<file path="src/rtl/alu_operand_ctrl.sv">
// rtl/alu_operand_ctrl.sv - execute-stage operand/writeback controller feeding an external combinational ALU
// Optional zero flag output ZERO is built when ZFLAG_EN is defined.
module alu_operand_ctrl #(
    parameter int DW   = 8,
    parameter int NREG = 4,
    parameter int AW   = 2
) (
    input  logic          CLK,
    input  logic          RST,
    input  logic          INSTR_VALID,
    output logic          INSTR_READY,
    input  logic [1:0]    OPC,
    input  logic [AW-1:0] RD,
    input  logic [AW-1:0] RS1,
    input  logic [AW-1:0] RS2,
    input  logic [DW-1:0] IMM,
    output logic [DW-1:0] X,
    output logic [DW-1:0] Y,
    output logic          SEL,
    input  logic [DW-1:0] DATA_OUT,
    input  logic          Cnext,
    output logic          CARRY,
    output logic [DW-1:0] RESULT,
    output logic          DONE,
`ifdef ZFLAG_EN
    output logic          ZERO,
`endif
    input  logic [AW-1:0] DBG_ADDR,
    output logic [DW-1:0] DBG_DATA
);

    localparam logic [1:0] OPC_ADD = 2'b00;
    localparam logic [1:0] OPC_SUB = 2'b01;
    localparam logic [1:0] OPC_LDI = 2'b10;
    localparam logic [1:0] OPC_NOP = 2'b11;

    typedef enum logic [1:0] {
        S_IDLE = 2'd0,
        S_EXEC = 2'd1,
        S_WB   = 2'd2
    } state_t;

    state_t        r_state;
    state_t        w_next;
    logic          w_ready;
    logic          w_accept;

    logic [DW-1:0] r_rf [NREG];
    logic [DW-1:0] r_x;
    logic [DW-1:0] r_y;
    logic          r_sel;
    logic          r_carry;
    logic [DW-1:0] r_result;
    logic          r_done;
    logic [1:0]    r_opc;
    logic [AW-1:0] r_rd;
    logic [DW-1:0] r_imm;
`ifdef ZFLAG_EN
    logic          r_zero;
`endif

    assign w_accept = INSTR_VALID & w_ready;

    always_ff @(posedge CLK) begin
        if (RST) begin
            r_state <= S_IDLE;
        end else begin
            r_state <= w_next;
        end
    end

    always_comb begin
        w_next = r_state;
        case (r_state)
            S_IDLE: begin
                if (w_accept) begin
                    if (OPC == OPC_ADD || OPC == OPC_SUB) begin
                        w_next = S_EXEC;
                    end else begin
                        w_next = S_WB;
                    end
                end
            end
            S_EXEC:  w_next = S_WB;
            S_WB:    w_next = S_IDLE;
            default: w_next = S_IDLE;
        endcase
    end

    always_comb begin
        w_ready = (r_state == S_IDLE);
    end

    // X/Y/SEL only load on an ALU accept, so they stay stable through the settle cycle
    always_ff @(posedge CLK) begin
        if (RST) begin
            for (int i = 0; i < NREG; i++) begin
                r_rf[i] <= '0;
            end
            r_x      <= '0;
            r_y      <= '0;
            r_sel    <= 1'b0;
            r_carry  <= 1'b0;
            r_result <= '0;
            r_done   <= 1'b0;
            r_opc    <= OPC_NOP;
            r_rd     <= '0;
            r_imm    <= '0;
`ifdef ZFLAG_EN
            r_zero   <= 1'b0;
`endif
        end else begin
            r_done <= 1'b0;
            if (w_accept) begin
                r_opc <= OPC;
                r_rd  <= RD;
                r_imm <= IMM;
                if (OPC == OPC_ADD || OPC == OPC_SUB) begin
                    r_x   <= r_rf[RS1];
                    r_y   <= r_rf[RS2];
                    r_sel <= OPC[0];
                end
            end
            if (r_state == S_WB) begin
                r_done <= 1'b1;
                case (r_opc)
                    OPC_ADD, OPC_SUB: begin
                        r_rf[r_rd] <= DATA_OUT;
                        r_result   <= DATA_OUT;
                        r_carry    <= Cnext;
`ifdef ZFLAG_EN
                        r_zero     <= (DATA_OUT == '0);
`endif
                    end
                    OPC_LDI: begin
                        r_rf[r_rd] <= r_imm;
                        r_result   <= r_imm;
                    end
                    default: ;
                endcase
            end
        end
    end

    assign INSTR_READY = w_ready;
    assign X           = r_x;
    assign Y           = r_y;
    assign SEL         = r_sel;
    assign CARRY       = r_carry;
    assign RESULT      = r_result;
    assign DONE        = r_done;
    assign DBG_DATA    = r_rf[DBG_ADDR];
`ifdef ZFLAG_EN
    assign ZERO        = r_zero;
`endif

endmodule

</file>
<file path="config.mk">
export PLATFORM = asap7
export DESIGN_NAME = alu_operand_ctrl
export DESIGN_NICKNAME = d
export VERILOG_FILES = /design/src/rtl/alu_operand_ctrl.sv
export SDC_FILE = /design/constraint.sdc
export NUM_CORES = 1
export LEC_CHECK = 0
export ABC_CLOCK_PERIOD_IN_PS = 240
export BUFFER_PORTS_ARGS = -buffer_cell BUFx4_ASAP7_75t_R
export CAP_MARGIN = 20
export CELL_PAD_IN_SITES_DETAIL_PLACEMENT = 1
export CELL_PAD_IN_SITES_GLOBAL_PLACEMENT = 2
export CORE_UTILIZATION = 33
export CORNER = TC
export DETAILED_ROUTE_END_ITERATION = 16
export GPL_TIMING_DRIVEN = 0
export PLACE_DENSITY_LB_ADDON = 0.1
export SLEW_MARGIN = 25
export SYNTH_ARGS = -nofsm -noshare
export SYNTH_HDL_FRONTEND = slang
export SYNTH_SLANG_ARGS = --single-unit
</file>
<file path="constraint.sdc">
# times in ps, capacitances in fF
create_clock -name CLK -period 240 [get_ports CLK]
set_input_delay 24 -clock CLK [delete_from_list [all_inputs] [get_ports CLK]]
set_output_delay 24 -clock CLK [all_outputs]
set_load 1 [all_outputs]
</file>
==> run metrics, run 1 <==
Gate power share between 20% and 30%; most frequent cell after synthesis NAND2x1; Root Buffer BUFx4; synth warn 1; Sink Count 73; number of DRC markers in iteration 0 around 140; Die Area approximately 240 um2; gpl congestion 0.539; Rows ~50; pre-CTS setup slack -24.4 ps; GR Overflow Total 0; NetSw roughly 230 uW; via/cell ratio ~6.8; worst setup margin -8.54 ps; Final Cycle Share 104%; area share of the largest cell type after synthesis 36.2%; Net Sw Frac about 28%; Synth top cells by count NAND2x1 (87), DFFHQNx1 (73), INVx1 (66); first-pass GRT wire length about 2500 um; die width 15.3 um; syn nets around 520; DP Wirelength 1240 um; Final setup viols 19; failing checks setup timing; Design Area, Final roughly 75 um2; P&R area growth vs syn 27.3%; H-tree levels 3; worst min path class input pin to flip-flop; Internal Power ~600 uW; Die H around 15 um; crit path cell chain INVx3, OR5x1, AO32x1, OA211x2; crit path DAT 309 ps; Bufs on Longest Clock Path 2; # fillers around 1200; Worst path slowest cell DFFHQNx2; CP startpoint kind flip-flop; pin count of the biggest net entering global routing 17; vias in the first global route 4662; Worst-Skew Late Latency about 64 ps; top fanout value on the critical path 8; Final nets 640; Max Transition Viols Final 0; Worst setup EP type flip-flop; total track usage 8.91%; DP Cell Count between 600 and 700; share of final-layout standard cells stronger than drive strength 1 47.2%; Post-Syn Instances a little under 500; leakage power approximately 0.074 uW; DR WL/cell around 2.3 um; Worst-path clk slew 24 ps; sequential fraction of the synthesis area between 30% and 40%; Slew HR between 70% and 80%; worst slew pin tran between 70 and 80 ps; ranking of synthesized cells by area DFFHQNx1 (36%), NAND2x1 (13%), OA211x2 (12%); final hold violations 0; starting density of the core 33.4%; kind of critical path flip-flop to flip-flop; # DRC 0; core area about 180 um2; Most used DFF post-synth DFFHQNx1; First-pass DRT Iterations 4; Mapped Avg Cell Area roughly 0.12 um2; pwr dens about 11000 nW/um2; Worst Path Buf+Inv 1; Post-DRT Antenna Nets 0; Post-Route WL 1660 um; Yosys reg bits 73; placed cell area approximately 68 um2; IO Pins 66; Final Critical Period between 200 and 250 ps; maxcap violations 0; Peak Freq between 4000 and 5000 MHz; Peak VDD IR around 0.0038 V; Yosys cell types 25; Worst Clk Skew around 4.4 ps; Sequential Power Share 47.3%; Antenna Cells 0; Via Count about 4800; crit-path leading delay family compound AO/OA/AOI/OAI gates; RSZ-0062 raised after global routing yes; Critical Path RT 300 ps; WHS between 10 and 15 ps; Inserted Clock Buffers 9; status finished with violations; max incr delay on CP ~76 ps; final non-filler cell total around 710; Port-buffer cells 64; total negative slack -69.7 ps; Synth Cell Area 58.8 um2; CTS tree built; Synth area leader DFFHQNx1; clock power share approximately a third; Async S/R FF share, synth 0%
cell families after synthesis:
group                  synth area share (%)
AO/OA/AOI/OAI                          29.8
AND/OR/NAND/NOR                        23.6
buffers and inverters                  10.3
flip-flops                             36.2
layer usage:
layer	up-vias	wire length, um	track usage [%]
M5	0	37	2.32
M2	2664	676	19.4
M3	205	833	18.7
M4	36	107	2.62
M6	0	0	0
M7	-	0	0
M1	1929	-	-
cells in the final DEF (no fill, tap or decap), types with 3 or more instances in the layout:
master    instances
AND3x1           28
AO21x1           19
AO22x1            8
AO32x1           14
AOI21x1           8
BUFx2            46
BUFx3            27
BUFx4            65
BUFx4f           10
BUFx6f            7
DFFHQNx1         68
DFFHQNx2          5
INVx1            55
INVx2            13
INVx3             3
NAND2x1          86
NOR2x1           10
OA211x2          60
OA21x2           40
OAI21x1           8
OR3x1            16
OR5x1             3
worst min-delay path, stage by stage:
cell and delay, ps:
BUFx2 15, BUFx4 24, OA211x2 31
flip-flops by register name, indices dropped and copies added, names as in the netlist:
register / count
r_rd: 2
Y: 8
X: 8
r_opc: 2
r_state: 2
r_rf: 32
DONE: 1
SEL: 1
RESULT: 8
r_imm: 8
CARRY: 1
what timing repair did:
item,in CTS,in global routing
resized for setup,28,11
setup buffers,24,2
pin swaps,23,27
hold buffers,19,2
endpoints found under the setup margin,52,54
endpoints found under the hold margin,19,2
worst paths after layout:
path         startpoint    endpoint  slack (ps)  cells after the start
max reg2reg  r_state[0]  r_rf[3][3]          -9                      4
min               RD[0]     r_rd[0]          12                      3
min reg2reg        X[2]        X[2]          66                      2
max          r_state[0]  r_rf[3][3]          -9                      4
through the flow:
step	util (%)	power (uW)
2_1_floorplan	-	514
3_3_place_gp	38.8	567
3_5_place_dp	38.8	568
4_1_cts	42.3	835
5_1_grt	42.6	858
6_report	42.6	830
power groups by stage:
stage,sequential (uW),combinational (uW),clock (uW)
2_1_floorplan,405,109,0
3_3_place_gp,409,159,0
3_5_place_dp,409,159,0
4_1_cts,393,171,270
5_1_grt,394,181,283
6_report,393,172,266
layout make-up:
type | count | area, um2 | area share (%)
timing repair buffer | 111 | 10.5 | 14.0
buffer | 33 | 3.11 | 4.15
clock inverter | 3 | 0.248 | 0.331
tap | 98 | 2.86 | 3.82
sequential | 73 | 21.4 | 28.5
inverter | 69 | 3.24 | 4.32
multi-input combinational | 313 | 31.9 | 42.6
clock buffer | 13 | 1.62 | 2.16
(Power assumes the default switching activity.)
==> run 2, diff against run 1 <==
- ABC_CLOCK_PERIOD_IN_PS: 240 -> 290
- CELL_PAD_IN_SITES_GLOBAL_PLACEMENT: 2 -> 1
- CORE_UTILIZATION: 33 -> 48
- HOLD_SLACK_MARGIN: not set -> 5.0
- clock period: 240 -> 290 ps (I/O delays scaled with it)
==> run 2 against run 1 <==
Effect of this change: first-iteration DRC count rose by 33%; sequential share of layout area is 1.8 points higher; critical path depth is the same; setup slack gained 20 ps; via count decreased by 0.50%; cell count decreased by 7.0%; utilization grew 16 points; largest cell class unchanged; the run now ends clean; final area fell by 6.2%; hold slack lost 3.9 ps.
==> run metrics, run 2 (synthesis gave the netlist of run 1 again) <==
R2R setup slack 12 ps; worst setup margin roughly 12 ps; cts repair resizes 0; Critical Path RT ~350 ps; routed wl M4 around 140 um; Rows 40; core area between 100 and 150 um2; GR Overflow Total 0; Final nets 608; worst slew pin tran between 70 and 80 ps; number of flip-flops in the largest register 32; wire length on M3 695 um; clock power share 30.0%; Final Cycle Share between 90% and 100%; Bufs on Longest Clock Path 2; RR Startpoint r_state[0]; top fanout value on the critical path 8; gpl congestion about 0.57; R2R depth 4; RSZ-0062 raised after global routing no; maxcap violations 0; Die H around 13 um; Setup Fix Bufs, Post-CTS 0; Worst Clk Skew around 4.5 ps; Slew HR between 70% and 80%; die width 13.1 um; via/cell ratio between 7 and 8; total power 655 uW; DR WL/cell around 2.2 um; Worst setup EP type flip-flop; Die Area between 150 and 200 um2; Post-DRT Antenna Nets 0; IO Pins 66; H-tree levels 3; CP startpoint kind flip-flop; total track usage a little over a tenth; leakage power roughly 0.066 uW; Peak VDD IR roughly 0.0046 V; Sink Count 73; most common cell after layout, fill and taps aside NAND2x1; Internal Power between 400 and 500 uW; share of final-layout standard cells stronger than drive strength 1 40.7%; # DRC 0; Routed M2 length ~570 um; pwr dens slightly above 9000 nW/um2; Worst-Skew Late Latency between 60 and 70 ps; Port-buffer cells 64; worst r2r dst r_rf[3][0]; CTS tree built; Sequential Power Share about half; Max Transition Viols Final 0; Final setup viols 0; largest reg by FF count r_rf; Via Count ~4800; Post-Route WL roughly 1500 um; first-pass GRT wire length 2230 um; pin count of the biggest net entering global routing 13; status finished clean; Net Sw Frac 28.0%; NetSw between 150 and 200 uW; Root Buffer BUFx4; Gate power share about a fifth; Crit. Startpoint r_state[0]; crit path DAT 337 ps; worst min path class input pin to flip-flop; Antenna Cells 0; starting density of the core about half; Peak Freq between 3000 and 4000 MHz; Worst-path clk slew between 20 and 25 ps; pre-CTS setup slack between 15 and 20 ps; worst setup path end r_rf[3][0]; uppermost layer routed M5; most frequent cells in the layout NAND2x1 (87), DFFHQNx1 (73), BUFx4 (73); P&R area growth vs syn 19.4%; vias in the first global route 4436; total negative slack 0 ps; First-pass DRT Iterations 4; Final Critical Period around 280 ps; number of DRC markers in iteration 0 180; final hold violations 0; DP Wirelength around 1100 um; Inserted Clock Buffers 9; kind of critical path flip-flop to flip-flop
## run 2: cell count changes in the layout (fill, tap and decap cells not counted), moves of 2 or more
cell and delta:
INVx1 +11, INVx2 -10, BUFx3 -19, BUFx2 -8, AO32x2 -2, DFFHQNx2 -5
DFFHQNx1 +5, BUFx4 +8, BUFx6f -4, INVx3 -2, AO32x1 +2, BUFx4f -8
## run 2: timing repair
item	4_1_cts	5_1_grt
hold buffers	11	1
endpoints found under the hold margin	11	1
endpoints found under the setup margin	0	0
## run 2: critical path, stage by stage, from the launching register on
cell and delay, ps:
DFFHQNx1 85, INVx2 26, OR5x1 66, AO32x1 55, OA211x2 38
## run 2: metrics by stage
step                hold slack (ps)  std cells  area [um2]  util [%]
floorplan                      48.4        491        58.8         -
global placement               65.7        635        67.6      56.9
detailed placement             65.8        635        67.6      56.9
CTS                            5.77        662        70.1      58.9
global route                   6.08        663        70.2      59.0
finish                         7.97        663        70.2      59.0
## run 2: how the worst min path moves through the flow
| stage | slack [ps] | endpoint | start | cells past startpoint |
|---|---|---|---|---|
| 6_report | 8 | RESULT[7] | DATA_OUT[7] | 4 |
| 3_3_place_gp | 66 | X[6] | X[6] | 2 |
| 5_1_grt | 6 | r_state[1] | OPC[1] | 3 |
| 2_1_floorplan | 48 | SEL | OPC[0] | 1 |
| 4_1_cts | 6 | RESULT[4] | DATA_OUT[4] | 4 |
| 3_5_place_dp | 66 | X[6] | X[6] | 2 |
## run 2: power by group through the flow
stage               Clock [uW]  Sequential [uW]  Combinational, uW
finish                     197              325                134
global route               208              325                140
CTS                        198              325                134
detailed placement           0              337                131
global placement             0              337                130
floorplan                    0              335               90.4
## run 2: layout make-up
class | instances | area, um2
clock inverter | 3 | 0.277
tap | 80 | 2.33
timing repair buffer | 76 | 7.41
sequential | 73 | 21.3
buffer | 36 | 3.00
multi-input combinational | 313 | 31.4
clock buffer | 13 | 1.39
fill | 924 | 48.8
inverter | 69 | 3.06
## run 2: layer usage
metal,vias to the layer above,track usage [%]
M2,2572,25.3
M4,64,2.60
M7,-,0
M3,309,20.9
M1,1865,-
M6,0,0
M5,0,2.63
==> run 3, diff against run 2 <==
- CAP_MARGIN: 20 -> not set
- GPL_TIMING_DRIVEN: 0 -> not set
==> run 3 against run 2 <==
Effect of this change: hold slack better by 1.1 ps; clock skew is 0.67 ps lower; setup slack better by 2.9 ps; final area is 1.7% lower; routed wire length is 2.0% lower; sequential power hardly changed; sequential share of layout area is 0.53 points higher; utilization is 1.0 points lower; highest routed layer unchanged; critical endpoint is now r_rf[3][6].
==> run metrics, run 3 (synthesis gave the netlist of run 1 again) <==
Die Area about 170 um2; # DRC 0; Worst-Skew Late Latency 64 ps; Gate power share between 15 and 20%; core area between 100 and 150 um2; Inserted Clock Buffers 9; CTS tree built; RSZ-0062 raised after global routing no; pin count of the biggest net entering global routing 45; die width 13.1 um; Worst setup EP type flip-flop; gpl congestion approximately 0.56; leakage power roughly 0.064 uW; H-tree levels 3; P&R area growth vs syn 17.3%; Final Cycle Share a little over nine tenths; share of final-layout standard cells stronger than drive strength 1 roughly 40%; # fillers between 800 and 900; via/cell ratio around 7.3; DP Wirelength 1070 um; fin util 58.0%; WHS 9.04 ps; final hold violations 0; worst slew pin tran 107 ps; DP Cell Count 615; clock power share 31.3%; Sink Count 73; Critical Path RT between 300 and 400 ps; NetSw about 180 uW; number of DRC markers in iteration 0 96; most common cell after layout, fill and taps aside NAND2x1; pre-CTS setup slack 28.7 ps; Final setup viols 0; Max Transition Viols Final 0; Peak VDD IR around 0.0046 V; Post-DRT Antenna Nets 0; Bufs on Longest Clock Path 2; first-pass GRT wire length between 2000 and 2500 um; crit path DAT between 300 and 400 ps; status finished clean; starting density of the core between 40% and 50%; Via Count about 4700; Rows 40; worst min path class input pin to flip-flop; Worst Clk Skew 3.82 ps; GR Overflow Total 0; CP startpoint kind flip-flop; Antenna Cells 0; First-pass DRT Iterations 3; Peak Freq ~3600 MHz; Root Buffer BUFx4; Post-Route WL around 1400 um; Final nets approximately 590; Port-buffer cells 65; Sequential Power Share about half; Internal Power 480 uW; Die H approximately 13 um; Setup Fix Bufs, Post-CTS 0; vias in the first global route roughly 4300; total negative slack 0 ps; DR WL/cell 2.20 um; IO Pins 66; worst setup margin ~14 ps; final non-filler cell total roughly 650; number of flip-flops in the largest register 32; total track usage roughly a tenth; pwr dens 9600 nW/um2; top fanout value on the critical path 8; Net Sw Frac about 28%; kind of critical path flip-flop to flip-flop; most frequent cells in the layout NAND2x1 (87), BUFx4 (74), DFFHQNx1 (73); maxcap violations 0; Worst-path clk slew 24 ps; largest reg by FF count r_rf; Slew HR between 60% and 70%; Final Critical Period around 280 ps
## run 3: per-layer routing
metal	routed length (um)	track usage, %	vias to the layer above
M3	694	20.9	228
M5	46	2.85	0
M7	0	0	-
M6	0	0	0
M1	-	-	1831
M2	581	24.5	2581
M4	101	2.40	55
## run 3: final timing paths
| check | slack [ps] | cells after the start | startpoint | end |
|---|---|---|---|---|
| hold / removal | 9 | 4 | DATA_OUT[2] | RESULT[2] |
| hold reg to reg | 66 | 2 | X[0] | X[0] |
| setup reg to reg | 14 | 4 | r_state[0] | r_rf[3][6] |
| setup / recovery | 14 | 4 | r_state[0] | r_rf[3][6] |
## run 3: what timing repair did
action                    in CTS  in global routing
hold buffers                  13                  2
gates resized for setup        0                  0
hold endpoints to repair      13                  2
## run 3: area by class of cell
| type | count | area, um2 | area share, % |
|---|---|---|---|
| Multi-Input combinational cell | 313 | 31.4 | 45.6 |
| Tap cell | 80 | 2.33 | 3.38 |
| Inverter | 69 | 3.06 | 4.44 |
| Sequential cell | 73 | 21.3 | 30.9 |
| Clock buffer | 13 | 1.52 | 2.20 |
| Timing Repair Buffer | 95 | 9.10 | 13.2 |
| Clock inverter | 3 | 0.248 | 0.359 |
## run 3: metrics by stage
| step | area (um2) | power, uW |
|---|---|---|
| after CTS | 68.8 | 664 |
| after detailed placement | 66.1 | 464 |
| final | 69.0 | 662 |
| after global placement | 66.1 | 463 |
| after global routing | 69.0 | 680 |
| after floorplan | 58.8 | 426 |
## run 3: power groups by stage
stage	Combinational, uW	Sequential (uW)	Clock, uW
6_report	130	325	207
5_1_grt	136	326	217
4_1_cts	130	325	209
3_5_place_dp	126	338	0
3_3_place_gp	125	337	0
2_1_floorplan	90.4	335	0
## run 3: worst max-delay path: stages, from the launching register on
cell and delay [ps]:
DFFHQNx1 85, INVx2 26, OR5x1 68, AO32x1 52, OA211x2 36
